==> src/rtl/gate_test_sequencer_pkg.sv <==
// gate_seq_pkg
//   Shared definitions for the gate test sequencer:
//   - 3-bit state encoding constants ST_IDLE..ST_DONE and the state_t enum built on them
//   - n_vec(): number of input vectors (2**n_in) for an n_in-input gate
package gate_seq_pkg;

  localparam logic [2:0] ST_IDLE   = 3'd0;
  localparam logic [2:0] ST_APPLY  = 3'd1;
  localparam logic [2:0] ST_SETTLE = 3'd2;
  localparam logic [2:0] ST_CHECK  = 3'd3;
  localparam logic [2:0] ST_DONE   = 3'd4;

  typedef enum logic [2:0] {
    S_IDLE   = ST_IDLE,
    S_APPLY  = ST_APPLY,
    S_SETTLE = ST_SETTLE,
    S_CHECK  = ST_CHECK,
    S_DONE   = ST_DONE
  } state_t;

  // Number of exhaustive input combinations for an n_in-input gate.
  function automatic int n_vec(input int n_in);
    return 32'sd1 <<< n_in;
  endfunction

endpackage

==> src/rtl/gate_test_sequencer_settle_timer.sv <==
// settle_timer
//   Loadable down-counter that times how long a vector is held before the
//   gate outputs are sampled.
// Ports
//   clk        in   1   rising-edge clock
//   rst        in   1   synchronous active-high reset (count -> 0)
//   load       in   1   load count with load_value (has priority over dec)
//   dec        in   1   decrement by one while count is non-zero
//   load_value in   W   value loaded on load
//   expire     out  1   count == 1, i.e. this is the last settle cycle
module settle_timer #(
  parameter int W = 2
) (
  input  logic         clk,
  input  logic         rst,
  input  logic         load,
  input  logic         dec,
  input  logic [W-1:0] load_value,
  output logic         expire
);

  localparam logic [W-1:0] CNT_ZERO = W'(0);
  localparam logic [W-1:0] CNT_ONE  = W'(1);

  logic [W-1:0] count_r;

  // Counter register: load wins over decrement, never decrements past zero.
  always_ff @(posedge clk) begin
    if (rst) begin
      count_r <= CNT_ZERO;
    end else if (load) begin
      count_r <= load_value;
    end else if (dec && (count_r != CNT_ZERO)) begin
      count_r <= count_r - CNT_ONE;
    end else begin
      count_r <= count_r;
    end
  end

  assign expire = (count_r == CNT_ONE);

endmodule

==> src/rtl/gate_test_sequencer.sv <==
// gate_test_sequencer
//   Exhaustive stimulus/compare controller for a 2-output combinational gate.
//   Steps dut_in through 0..N_VEC-1, holds each vector for SETTLE_CYCLES+2
//   cycles, samples x/y in the CHECK cycle against the EXP_X/EXP_Y truth
//   tables and accumulates per-vector failures.
// Ports
//   clk        in   1       rising-edge clock
//   rst        in   1       synchronous active-high reset
//   start      in   1       begin a run (only honoured in IDLE or DONE)
//   dut_in     out  N_IN    registered stimulus, MSB = a, LSB = b
//   dut_x      in   1       gate output x (only looked at in CHECK)
//   dut_y      in   1       gate output y (only looked at in CHECK)
//   busy       out  1       run in progress (APPLY/SETTLE/CHECK)
//   done       out  1       run finished, results valid
//   pass       out  1       done with no failing vectors
//   err_count  out  N_IN+1  number of failing vectors
//   fail_vec   out  N_VEC   bit i set if vector i mismatched
module gate_test_sequencer
  import gate_seq_pkg::*;
#(
  parameter int                     N_IN          = 2,
  parameter int                     SETTLE_CYCLES = 2,
  parameter logic [n_vec(N_IN)-1:0] EXP_X         = 4'b1000,
  parameter logic [n_vec(N_IN)-1:0] EXP_Y         = 4'b0111
) (
  input  logic                     clk,
  input  logic                     rst,
  input  logic                     start,
  output logic [N_IN-1:0]          dut_in,
  input  logic                     dut_x,
  input  logic                     dut_y,
  output logic                     busy,
  output logic                     done,
  output logic                     pass,
  output logic [N_IN:0]            err_count,
  output logic [n_vec(N_IN)-1:0]   fail_vec
);

  localparam int N_VEC = n_vec(N_IN);
  // A zero-cycle settle still needs a legal 1-bit counter.
  localparam int CW    = (SETTLE_CYCLES > 0) ? $clog2(SETTLE_CYCLES + 1) : 1;

  localparam logic [N_IN-1:0]  IDX_ZERO    = N_IN'(0);
  localparam logic [N_IN-1:0]  IDX_ONE     = N_IN'(1);
  localparam logic [N_IN-1:0]  IDX_LAST    = N_IN'(N_VEC - 1);
  localparam logic [N_IN:0]    ERR_ZERO    = (N_IN + 1)'(0);
  localparam logic [N_IN:0]    ERR_ONE     = (N_IN + 1)'(1);
  localparam logic [N_VEC-1:0] FAIL_ZERO   = N_VEC'(0);
  localparam logic [CW-1:0]    SETTLE_LOAD = CW'(SETTLE_CYCLES);

  state_t            state_r;
  state_t            next_state_s;
  logic [N_IN-1:0]   idx_r;
  logic [N_IN-1:0]   dut_in_r;
  logic [N_IN:0]     err_count_r;
  logic [N_VEC-1:0]  fail_vec_r;
  logic              mismatch_s;
  logic              timer_load_s;
  logic              timer_dec_s;
  logic              timer_expire_s;
  logic              last_vec_s;

  assign last_vec_s   = (idx_r == IDX_LAST);
  assign timer_load_s = (state_r == S_APPLY);
  assign timer_dec_s  = (state_r == S_SETTLE);

  settle_timer #(
    .W (CW)
  ) u_settle_timer (
    .clk        (clk),
    .rst        (rst),
    .load       (timer_load_s),
    .dec        (timer_dec_s),
    .load_value (SETTLE_LOAD),
    .expire     (timer_expire_s)
  );

  // Compare gated by CHECK so unknown gate outputs elsewhere never reach state.
  always_comb begin
    mismatch_s = 1'b0;
    if (state_r == S_CHECK) begin
      mismatch_s = (dut_x != EXP_X[idx_r]) | (dut_y != EXP_Y[idx_r]);
    end else begin
      mismatch_s = 1'b0;
    end
  end

  // State register.
  always_ff @(posedge clk) begin
    if (rst) begin
      state_r <= S_IDLE;
    end else begin
      state_r <= next_state_s;
    end
  end

  // Next-state decode.
  always_comb begin
    next_state_s = state_r;
    case (state_r)
      S_IDLE: begin
        if (start) begin
          next_state_s = S_APPLY;
        end else begin
          next_state_s = S_IDLE;
        end
      end
      S_APPLY: begin
        if (SETTLE_CYCLES == 0) begin
          next_state_s = S_CHECK;
        end else begin
          next_state_s = S_SETTLE;
        end
      end
      S_SETTLE: begin
        if (timer_expire_s) begin
          next_state_s = S_CHECK;
        end else begin
          next_state_s = S_SETTLE;
        end
      end
      S_CHECK: begin
        if (last_vec_s) begin
          next_state_s = S_DONE;
        end else begin
          next_state_s = S_APPLY;
        end
      end
      S_DONE: begin
        if (start) begin
          next_state_s = S_APPLY;
        end else begin
          next_state_s = S_DONE;
        end
      end
      default: begin
        next_state_s = S_IDLE;
      end
    endcase
  end

  // Vector index, stimulus and result registers.
  always_ff @(posedge clk) begin
    if (rst) begin
      idx_r       <= IDX_ZERO;
      dut_in_r    <= IDX_ZERO;
      err_count_r <= ERR_ZERO;
      fail_vec_r  <= FAIL_ZERO;
    end else begin
      case (state_r)
        S_IDLE, S_DONE: begin
          // A restart from DONE clears the previous results on the same edge.
          if (start) begin
            idx_r       <= IDX_ZERO;
            dut_in_r    <= IDX_ZERO;
            err_count_r <= ERR_ZERO;
            fail_vec_r  <= FAIL_ZERO;
          end
        end
        S_CHECK: begin
          if (mismatch_s) begin
            fail_vec_r[idx_r] <= 1'b1;
            err_count_r       <= err_count_r + ERR_ONE;
          end
          if (last_vec_s) begin
            dut_in_r <= IDX_ZERO;
          end else begin
            idx_r    <= idx_r + IDX_ONE;
            dut_in_r <= idx_r + IDX_ONE;
          end
        end
        default: begin
          idx_r <= idx_r;
        end
      endcase
    end
  end

  assign dut_in    = dut_in_r;
  assign err_count = err_count_r;
  assign fail_vec  = fail_vec_r;
  assign busy      = (state_r == S_APPLY) || (state_r == S_SETTLE) || (state_r == S_CHECK);
  assign done      = (state_r == S_DONE);
  assign pass      = (state_r == S_DONE) && (err_count_r == ERR_ZERO);

endmodule
==> config.mk <==
export PLATFORM = asap7
export DESIGN_NAME = gate_test_sequencer
export DESIGN_NICKNAME = d
export VERILOG_FILES = /design/src/rtl/gate_test_sequencer_pkg.sv /design/src/rtl/gate_test_sequencer_settle_timer.sv /design/src/rtl/gate_test_sequencer.sv
export SDC_FILE = /design/constraint.sdc
export NUM_CORES = 1
export LEC_CHECK = 0
export ABC_AREA = 1
export BUFFER_PORTS_ARGS = -buffer_cell BUFx2_ASAP7_75t_R
export CORE_MARGIN = 3
export CORE_UTILIZATION = 45
export CORNER = BC
export DETAILED_ROUTE_END_ITERATION = 8
export PLACE_DENSITY = 0.67
export SYNTH_ARGS = -nofsm -noshare
export SYNTH_HDL_FRONTEND = slang
export SYNTH_SLANG_ARGS = --single-unit
export TNS_END_PERCENT = 30
==> constraint.sdc <==
# times in ps, capacitances in fF
create_clock -name clk -period 267 [get_ports clk]
set_input_delay 13.35 -clock clk [delete_from_list [all_inputs] [get_ports clk]]
set_output_delay 13.35 -clock clk [all_outputs]
set_load 0.5 [all_outputs]
==> results of run 1 <==
==> stage by stage <==
stage	total power [mW]	setup WS (ps)	util
floorplan	0.125	118	-
global placement	0.128	104	0.558
detailed placement	0.129	101	0.558
CTS	0.181	103	0.575
global route	0.185	97.4	0.575
finish	0.180	103	0.575
==> critical path, cell delays in order (launching register included) <==
cell	delay (ps)
DFFHQNx1	50
AND3x1	50
INVx1	25
AO21x1	23
AOI21x1	9
==> cell usage after synthesis (3+ instances only) <==
master,count
AND2x2,3
AND3x1,5
AO21x1,6
AOI21x1,15
DFFHQNx1,16
INVx1,21
NAND2x1,8
NOR2x1,10
NOR2x2,3
OAI21x1,11
==> registers in the layout, indices dropped and copies added (netlist names) <==
| name | flops |
|---|---|
| dut_in | 2 |
| idx_r | 2 |
| state_r | 3 |
| err_count | 3 |
| u_settle_timer.count_r | 2 |
| fail_vec | 4 |
==> kinds of logic after synthesis <==
family,count (synthesis)
simple gates,37
compound gates,32
buf+inv,28
flops,16
xor+xnor,1
==> per-layer routing <==
layer | routed length, um | GRT usage
M7 | 0 | 0
M3 | 101 | 0.0371
M5 | 9 | 0.00712
M2 | 91 | 0.0459
M6 | 0 | 0
M4 | 28 | 0.0147
==> power breakdown <==
part	internal [mW]	total (mW)	switching [mW]
clock	0.0242	0.0542	0.0300
combinational	0.0106	0.0296	0.0189
sequential	0.0933	0.0957	0.00244
total	0.128	0.180	0.0514
==> final cells by class <==
type	instances	area share
inverter	24	0.0691
sequential	16	0.287
tap	38	0.0682
timing repair buffer	18	0.0808
multi-input combinational	70	0.474
clock buffer	4	0.0206
==> timing repair <==
item,4_1_cts,5_1_grt
gates resized for setup,0,0
endpoints found under the hold margin,8,0
hold buffers,2,0
==> final timing paths <==
check | to | slack [ps] | cells after the start
worst min register to register | fail_vec[0] | 36 | 1
worst min-delay path | dut_in[0] | 8 | 3
worst max register to register | state_r[0] | 103 | 4
worst max-delay path | state_r[0] | 103 | 4
==> flow_summary.toml, run 1 <==
[synth]
synth_area_um2 = 13.9
netlist_instances = 114
synth_top_cell_area_share = 0.336
synth-simple-area-share = 0.286
async_flop_share = 0
synth_comb_area_leader = "simple AND/OR/NAND/NOR gates"
synth_largest_area_cell = "DFFHQNx1"
yosysWarnings = 1
synth_area_leaders = "DFFHQNx1, AOI21x1, OAI21x1, INVx1, NOR2x1"
synth_flop_cell = "DFFHQNx1"
synth_xor_area_frac = 0.0126
syn_area_per_cell_um2 = 0.122
ys_seq_area_frac = 0.336
synth_fa_ha_area_frac = 0
ys_ff_latch = 16
yosys.cell_types.count = 22
synth-compound-area-share = 0.256
synth_fp_nets = 119

[global_route]
grt_max_degree = 11
grt_pass1_wl_um = 375
globalRouteOverflowTotal = 0
grt_pass1_vias = 840
grt_usage = 0.0213

[clock_network]
post-cts-setup-buffers = 0
htreeDepth = 1
cts_root_buffer = "BUFx2"
clkTransAtPathRegs_ps = 21
insertion_delay_ps = 32
cts.sinks = 16
tritoncts = "done"
clockBufferDepth = 2
cts_made_buffers = 3

[critical_path]
path_class = "reg2reg"
startpoint = "state_r[1]"
crit_path_end_kind = "register"
cp.required_ps = 292
worst_setup_path_start_kind = "register"
crit_fanout = 9
crit_arrival_ps = 189
worstReg2RegStart = "state_r[1]"

[worst_hold_path]
hold_start = "rst"
worstHoldPathType = "in2reg"

[cells_and_area]
stdcell_count = 170
diodes = 0
drive_above_1_share = 0.265
fin_nets = 138
layout.area.seq_um2 = 4.67
multi_input_area_um2 = 7.70
area_growth_pct = 17.0
final_cell_mix = "INVx1, BUFx2, DFFHQNx1"
design_area_um2 = 16.2
fill_cells = 166

[floorplan]
start_util = 0.491
ioPinCount = 17
core_um2 = 28.3
die_y_um = 11.6
dieArea_um2 = 133
fp-row-count = 19
die_x_um = 11.6

[sta]
setup_violations = 0
fin_crit_sh = 0.614
max_freq_mhz = 6100
slew_viol_final = 0
finalHoldViolations = 0
fin_tns_setup_ps = 0
relSlewSlack = 0.780
period_needed_ps = 164
tightest_slew_ps = 70.5
fin_skew_ps = 2.04
hold_slack_ps = 8.32
rsz0062_at_grt = "false"

[route]
drt_iter0_drc = 18
routed-via-count = 907
dr.pass1.iters = 2
wl_per_cell_um = 1.35
viasPerCell = 5.34
drc = 0
wl_um = 230
ant_nets = 0

[place]
dp_hpwl_um = 199
portBuffers = 16
routabilityCongestion = 0.453
postPlaceCellArea_um2 = 15.8
dp_cells = 164

[flow_run]
drv_cap = 0

[power]
powerDensity_mw_per_mm2 = 11100
leakage_nw = 9.47
ir_drop_v = 0.00380

[run_status]
run_status = "finished, final reports clean"
No activity file was read; power rests on OpenSTA's default activity.
==> run 2, diff against run 1 <==
--- a/config.mk
+++ b/config.mk
@@ -11,7 +11,7 @@
 export CORE_UTILIZATION = 45
 export CORNER = BC
 export DETAILED_ROUTE_END_ITERATION = 8
-export PLACE_DENSITY = 0.67
+export PLACE_DENSITY = 0.7
 export SYNTH_ARGS = -nofsm -noshare
 export SYNTH_HDL_FRONTEND = slang
 export SYNTH_SLANG_ARGS = --single-unit
==> constraint.sdc (replaced) <==
# times in ps, capacitances in fF
create_clock -name clk -period 140 [get_ports clk]
set_input_delay 7 -clock clk [delete_from_list [all_inputs] [get_ports clk]]
set_output_delay 7 -clock clk [all_outputs]
set_load 0.5 [all_outputs]
==> flow_summary.toml, run 2 (synthesis results as in run 1) <==
[place]
portBuffers = 16
dp_hpwl_um = 215
routabilityCongestion = 0.452
pre_cts_ws_ps = -1.83

[worst_hold_path]
hold_depth = 3
min_delay_worst_endpoint = "u_settle_timer.count_r[1]"
worstHoldPathType = "in2reg"
hold_start = "rst"

[global_route]
globalRouteOverflowTotal = 0
grt_pass1_wl_um = 414
grt_usage = 0.0237
grt_pass1_vias = 959
grt_max_degree = 11

[sta]
relSlewSlack = 0.843
fin_skew_ps = 2.08
max_freq_mhz = 6560
setup_violations = 8
layout_setup_ws_ps = -12.5
period_needed_ps = 152
rsz0062_at_grt = "true"
slew_viol_final = 0
fin_tns_setup_ps = -24.2
finalHoldViolations = 0
fin_crit_sh = 1.09
hold_slack_ps = 1.98
tightest_slew_ps = 50.1

[critical_path]
critPathMaxStageDelay_ps = 47
crit_slowest_cell = "DFFHQNx1"
crit_path_end_kind = "primary output"
reg2reg_slack_ps = -2
cpMostUsedCell = "BUFx3"
cp.required_ps = 133
crit_arrival_ps = 145
worst_setup_path_start_kind = "register"
path_class = "reg2out"
worstReg2RegStart = "idx_r[1]"
crit_fanout = 3
rr_endpoint = "err_count[2]"
rr_worst_depth = 7
path_cells = "BUFx3 -> NAND2x2 -> NOR2x1 -> AND3x1 -> BUFx3"

[run_status]
violations = "negative setup slack"
run_status = "complete, but fails checks"

[route]
wl_um = 243
drc = 0
drt_iter0_drc = 7
viasPerCell = 5.09
routed-via-count = 936
dr.pass1.iters = 2
ant_nets = 0
wl_per_cell_um = 1.32

[floorplan]
die_x_um = 11.6
core_um2 = 28.3
die_y_um = 11.6
dieArea_um2 = 133
ioPinCount = 17
start_util = 0.491
fp-row-count = 19

[flow_run]
drv_cap = 0

[clock_network]
cts_made_buffers = 3
insertion_delay_ps = 33
clkTransAtPathRegs_ps = 21
clockBufferDepth = 2
htreeDepth = 1
cts.sinks = 16
cts_root_buffer = "BUFx2"
tritoncts = "done"

[cells_and_area]
drive_above_1_share = 0.349
largest_reg_flops = 4
final_cell_mix = "INVx1, BUFx2, AOI21x1, DFFHQNx1, BUFx3"
area_growth_pct = 27.0
diodes = 0
final_common_cell = "INVx1"
post-route-util = 0.624
fin_nets = 152

[power]
ir_drop_v = 0.00844
leakage_nw = 11.5
p_total_uw = 354
powerDensity_mw_per_mm2 = 20100
run 2: final cells by class:
| type | count | area [um^2] |
|---|---|---|
| clock buffer | 4 | 0.335 |
| fill | 168 | 10.6 |
| inverter | 24 | 1.12 |
| multi-input combinational | 70 | 7.76 |
| sequential | 16 | 4.68 |
| tap | 38 | 1.11 |
| timing repair buffer | 32 | 2.62 |
run 2: how the worst max path moves through the flow:
stage                    start            to  slack, ps  depth (start not counted)
finish              state_r[0]          pass        -12                          5
global placement    state_r[1]  err_count[0]       -0.2                          4
CTS                 state_r[1]          pass        -14                          5
floorplan           state_r[1]  err_count[0]         -8                          5
global route        state_r[0]          pass        -19                          5
detailed placement    idx_r[1]   fail_vec[2]         -2                          6
run 2: critical path, delay by kind of cell (launching register included):
family                 cells  cell delay, ps
buffers and inverters      2              31
flip-flops                 1              47
AND/OR/NAND/NOR            3              35
run 2: timing repair:
action                                  in CTS  in global routing
endpoints found under the setup margin       9                 14
setup buffers                                0                  1
hold buffers                                 2                  0
hold endpoints to repair                     8                  0
gates resized for setup                      3                  0
pin swaps                                    2                  4
run 2: report_power, final:
part / leakage, nW / total [mW] / switching, mW / internal [mW]
clock network: 0.217 / 0.104 / 0.0574 / 0.0462
logic: 8.58 / 0.0681 / 0.0397 / 0.0284
registers: 2.67 / 0.182 / 0.00380 / 0.178
total: 11.5 / 0.354 / 0.101 / 0.253
run 2: per-stage QoR:
| step | instances | cell area, um^2 |
|---|---|---|
| floorplan | 114 | 13.9 |
| global placement | 177 | 17.0 |
| detailed placement | 177 | 17.0 |
| CTS | 183 | 17.5 |
| global route | 184 | 17.6 |
| finish | 184 | 17.6 |
run 2: per-layer routing:
layer  routed length [um]  GRT usage  vias up  part of all wire
M1                      -          -      419                 -
M2                     99     0.0487      477              0.41
M3                    105     0.0413       30              0.43
M4                     27     0.0156       10              0.11
M5                     10     0.0113        0             0.041
M6                      0          0        0                 0
M7                      0          0        -                 0
==> run 3, diff against run 2 <==
--- a/config.mk
+++ b/config.mk
@@ -12,6 +12,7 @@
 export CORNER = BC
 export DETAILED_ROUTE_END_ITERATION = 8
 export PLACE_DENSITY = 0.7
+export SETUP_SLACK_MARGIN = 50.0
 export SYNTH_ARGS = -nofsm -noshare
 export SYNTH_HDL_FRONTEND = slang
 export SYNTH_SLANG_ARGS = --single-unit
==> flow_summary.toml, run 3 (synthesis results as in run 1) <==
[clock_network]
insertion_delay_ps = 32
tritoncts = "done"
cts.sinks = 16
clockBufferDepth = 2
clkTransAtPathRegs_ps = 21
cts_made_buffers = 3
cts_root_buffer = "BUFx2"
htreeDepth = 1

[route]
wl_per_cell_um = 1.31
routed-via-count = 1001
wl_um = 249
drc = 0
wl_m4_um = 27
wl_m3_um = 117
dr.pass1.iters = 2
drt_iter0_drc = 10
m2_length_um = 94
ant_nets = 0
viasPerCell = 5.27

[critical_path]
crit_slowest_cell = "DFFHQNx1"
worstReg2RegStart = "idx_r[0]"
crit_path_end_kind = "primary output"
cp.required_ps = 133
path_class = "reg2out"
startpoint = "state_r[0]"
cpMostUsedCell = "BUFx3"
path_cells = "BUFx3 -> NAND2x2 -> NOR2x1 -> AND3x1 -> BUFx3"
critPathMaxStageDelay_ps = 47
worst_setup_path_start_kind = "register"
crit_fanout = 3
crit_arrival_ps = 144

[floorplan]
fp-row-count = 19
die_y_um = 11.6
dieArea_um2 = 133
die_x_um = 11.6
ioPinCount = 17
start_util = 0.491
core_um2 = 28.3

[place]
portBuffers = 16
dp_cells = 178
routabilityCongestion = 0.458
dp_hpwl_um = 220

[cells_and_area]
fin_nets = 158
final_cell_mix = "BUFx3, INVx1, AOI21x1"
layout.area.seq_um2 = 4.69
fill_cells = 153
stdcell_count = 190
final_common_cell = "BUFx3"
area_growth_pct = 35.1
drive_above_1_share = 0.441
diodes = 0
multi_input_area_um2 = 8.11
largest_reg_flops = 4

[flow_run]
drv_cap = 0

[global_route]
grt_usage = 0.0242
globalRouteOverflowTotal = 0
grt_pass1_wl_um = 431
grt_pass1_vias = 998
grt_max_degree = 11

[power]
ir_drop_v = 0.00830
powerDensity_mw_per_mm2 = 18900
p_total_uw = 355
leakage_nw = 12.8

[sta]
setup_violations = 5
layout_setup_ws_ps = -10.9
period_needed_ps = 151
finalHoldViolations = 0
slew_viol_final = 0
relSlewSlack = 0.866
fin_skew_ps = 2.77
max_freq_mhz = 6630
hold_slack_ps = 2.47
fin_crit_sh = 1.08
tightest_slew_ps = 43.0
rsz0062_at_grt = "true"

[run_status]
violations = "negative setup slack"
run_status = "complete, but fails checks"

[worst_hold_path]
hold_start = "rst"
worstHoldPathType = "in2reg"
[run 3: cell types whose count changed in the layout (fill, tap and decap cells not counted), moves of 2 or more]
cell,delta
BUFx2,-6
NOR2x2,+2
INVx2,+3
NOR2x1,-2
INVx1,-4
NAND2x1,-2
NAND2x2,+2
BUFx3,+11
[run 3: layer usage]
layer	vias up	part of all wire	GRT usage
M1	430	-	-
M5	0	0.040	0.00949
M6	0	0	0
M4	11	0.11	0.0156
M3	34	0.47	0.0473
M7	-	0	0
M2	526	0.38	0.0459
[run 3: cell type report]
type	instances	share of cell area
clock buffers	4	0.0156
inverters	24	0.0645
multi-input cells	70	0.432
flip-flops and latches	16	0.250
well taps	38	0.0591
repair buffers	38	0.178
[run 3: worst paths after layout]
| path | end | slack [ps] | cells after the start |
|---|---|---|---|
| hold reg to reg | fail_vec[2] | 36 | 1 |
| hold / removal | dut_in[0] | 2 | 3 |
| setup / recovery | pass | -11 | 5 |
| setup reg to reg | err_count[1] | -5 | 7 |
[run 3: report_power, final]
part | switching [mW] | internal [mW]
clock | 0.0540 | 0.0382
sequential | 0.00335 | 0.178
combinational | 0.0438 | 0.0372
total | 0.101 | 0.253
[run 3: through the flow]
stage	TNS, ps	area (um^2)	util	setup WS, ps
floorplan	-37.5	13.9	-	-7.65
global placement	-4.35	17.0	0.602	-1.21
detailed placement	-28.6	17.0	0.602	-5.26
CTS	-25.3	18.6	0.660	-12.5
global route	-80.9	18.7	0.664	-16.6
finish	-23.7	18.7	0.664	-10.9
[run 3: worst max-delay path: cells and delay by family, from the launching register on]
family,cells,cell delay (ps)
DFF,1,47
and+or+nand+nor,3,34
buffers and inverters,2,30
[run 3: what timing repair did]
action | CTS | global route
pin swaps | 12 | 6
hold buffers | 2 | 0
setup buffers | 5 | 1
endpoints found under the setup margin | 28 | 28
endpoints found under the hold margin | 8 | 0
resized for setup | 25 | 1
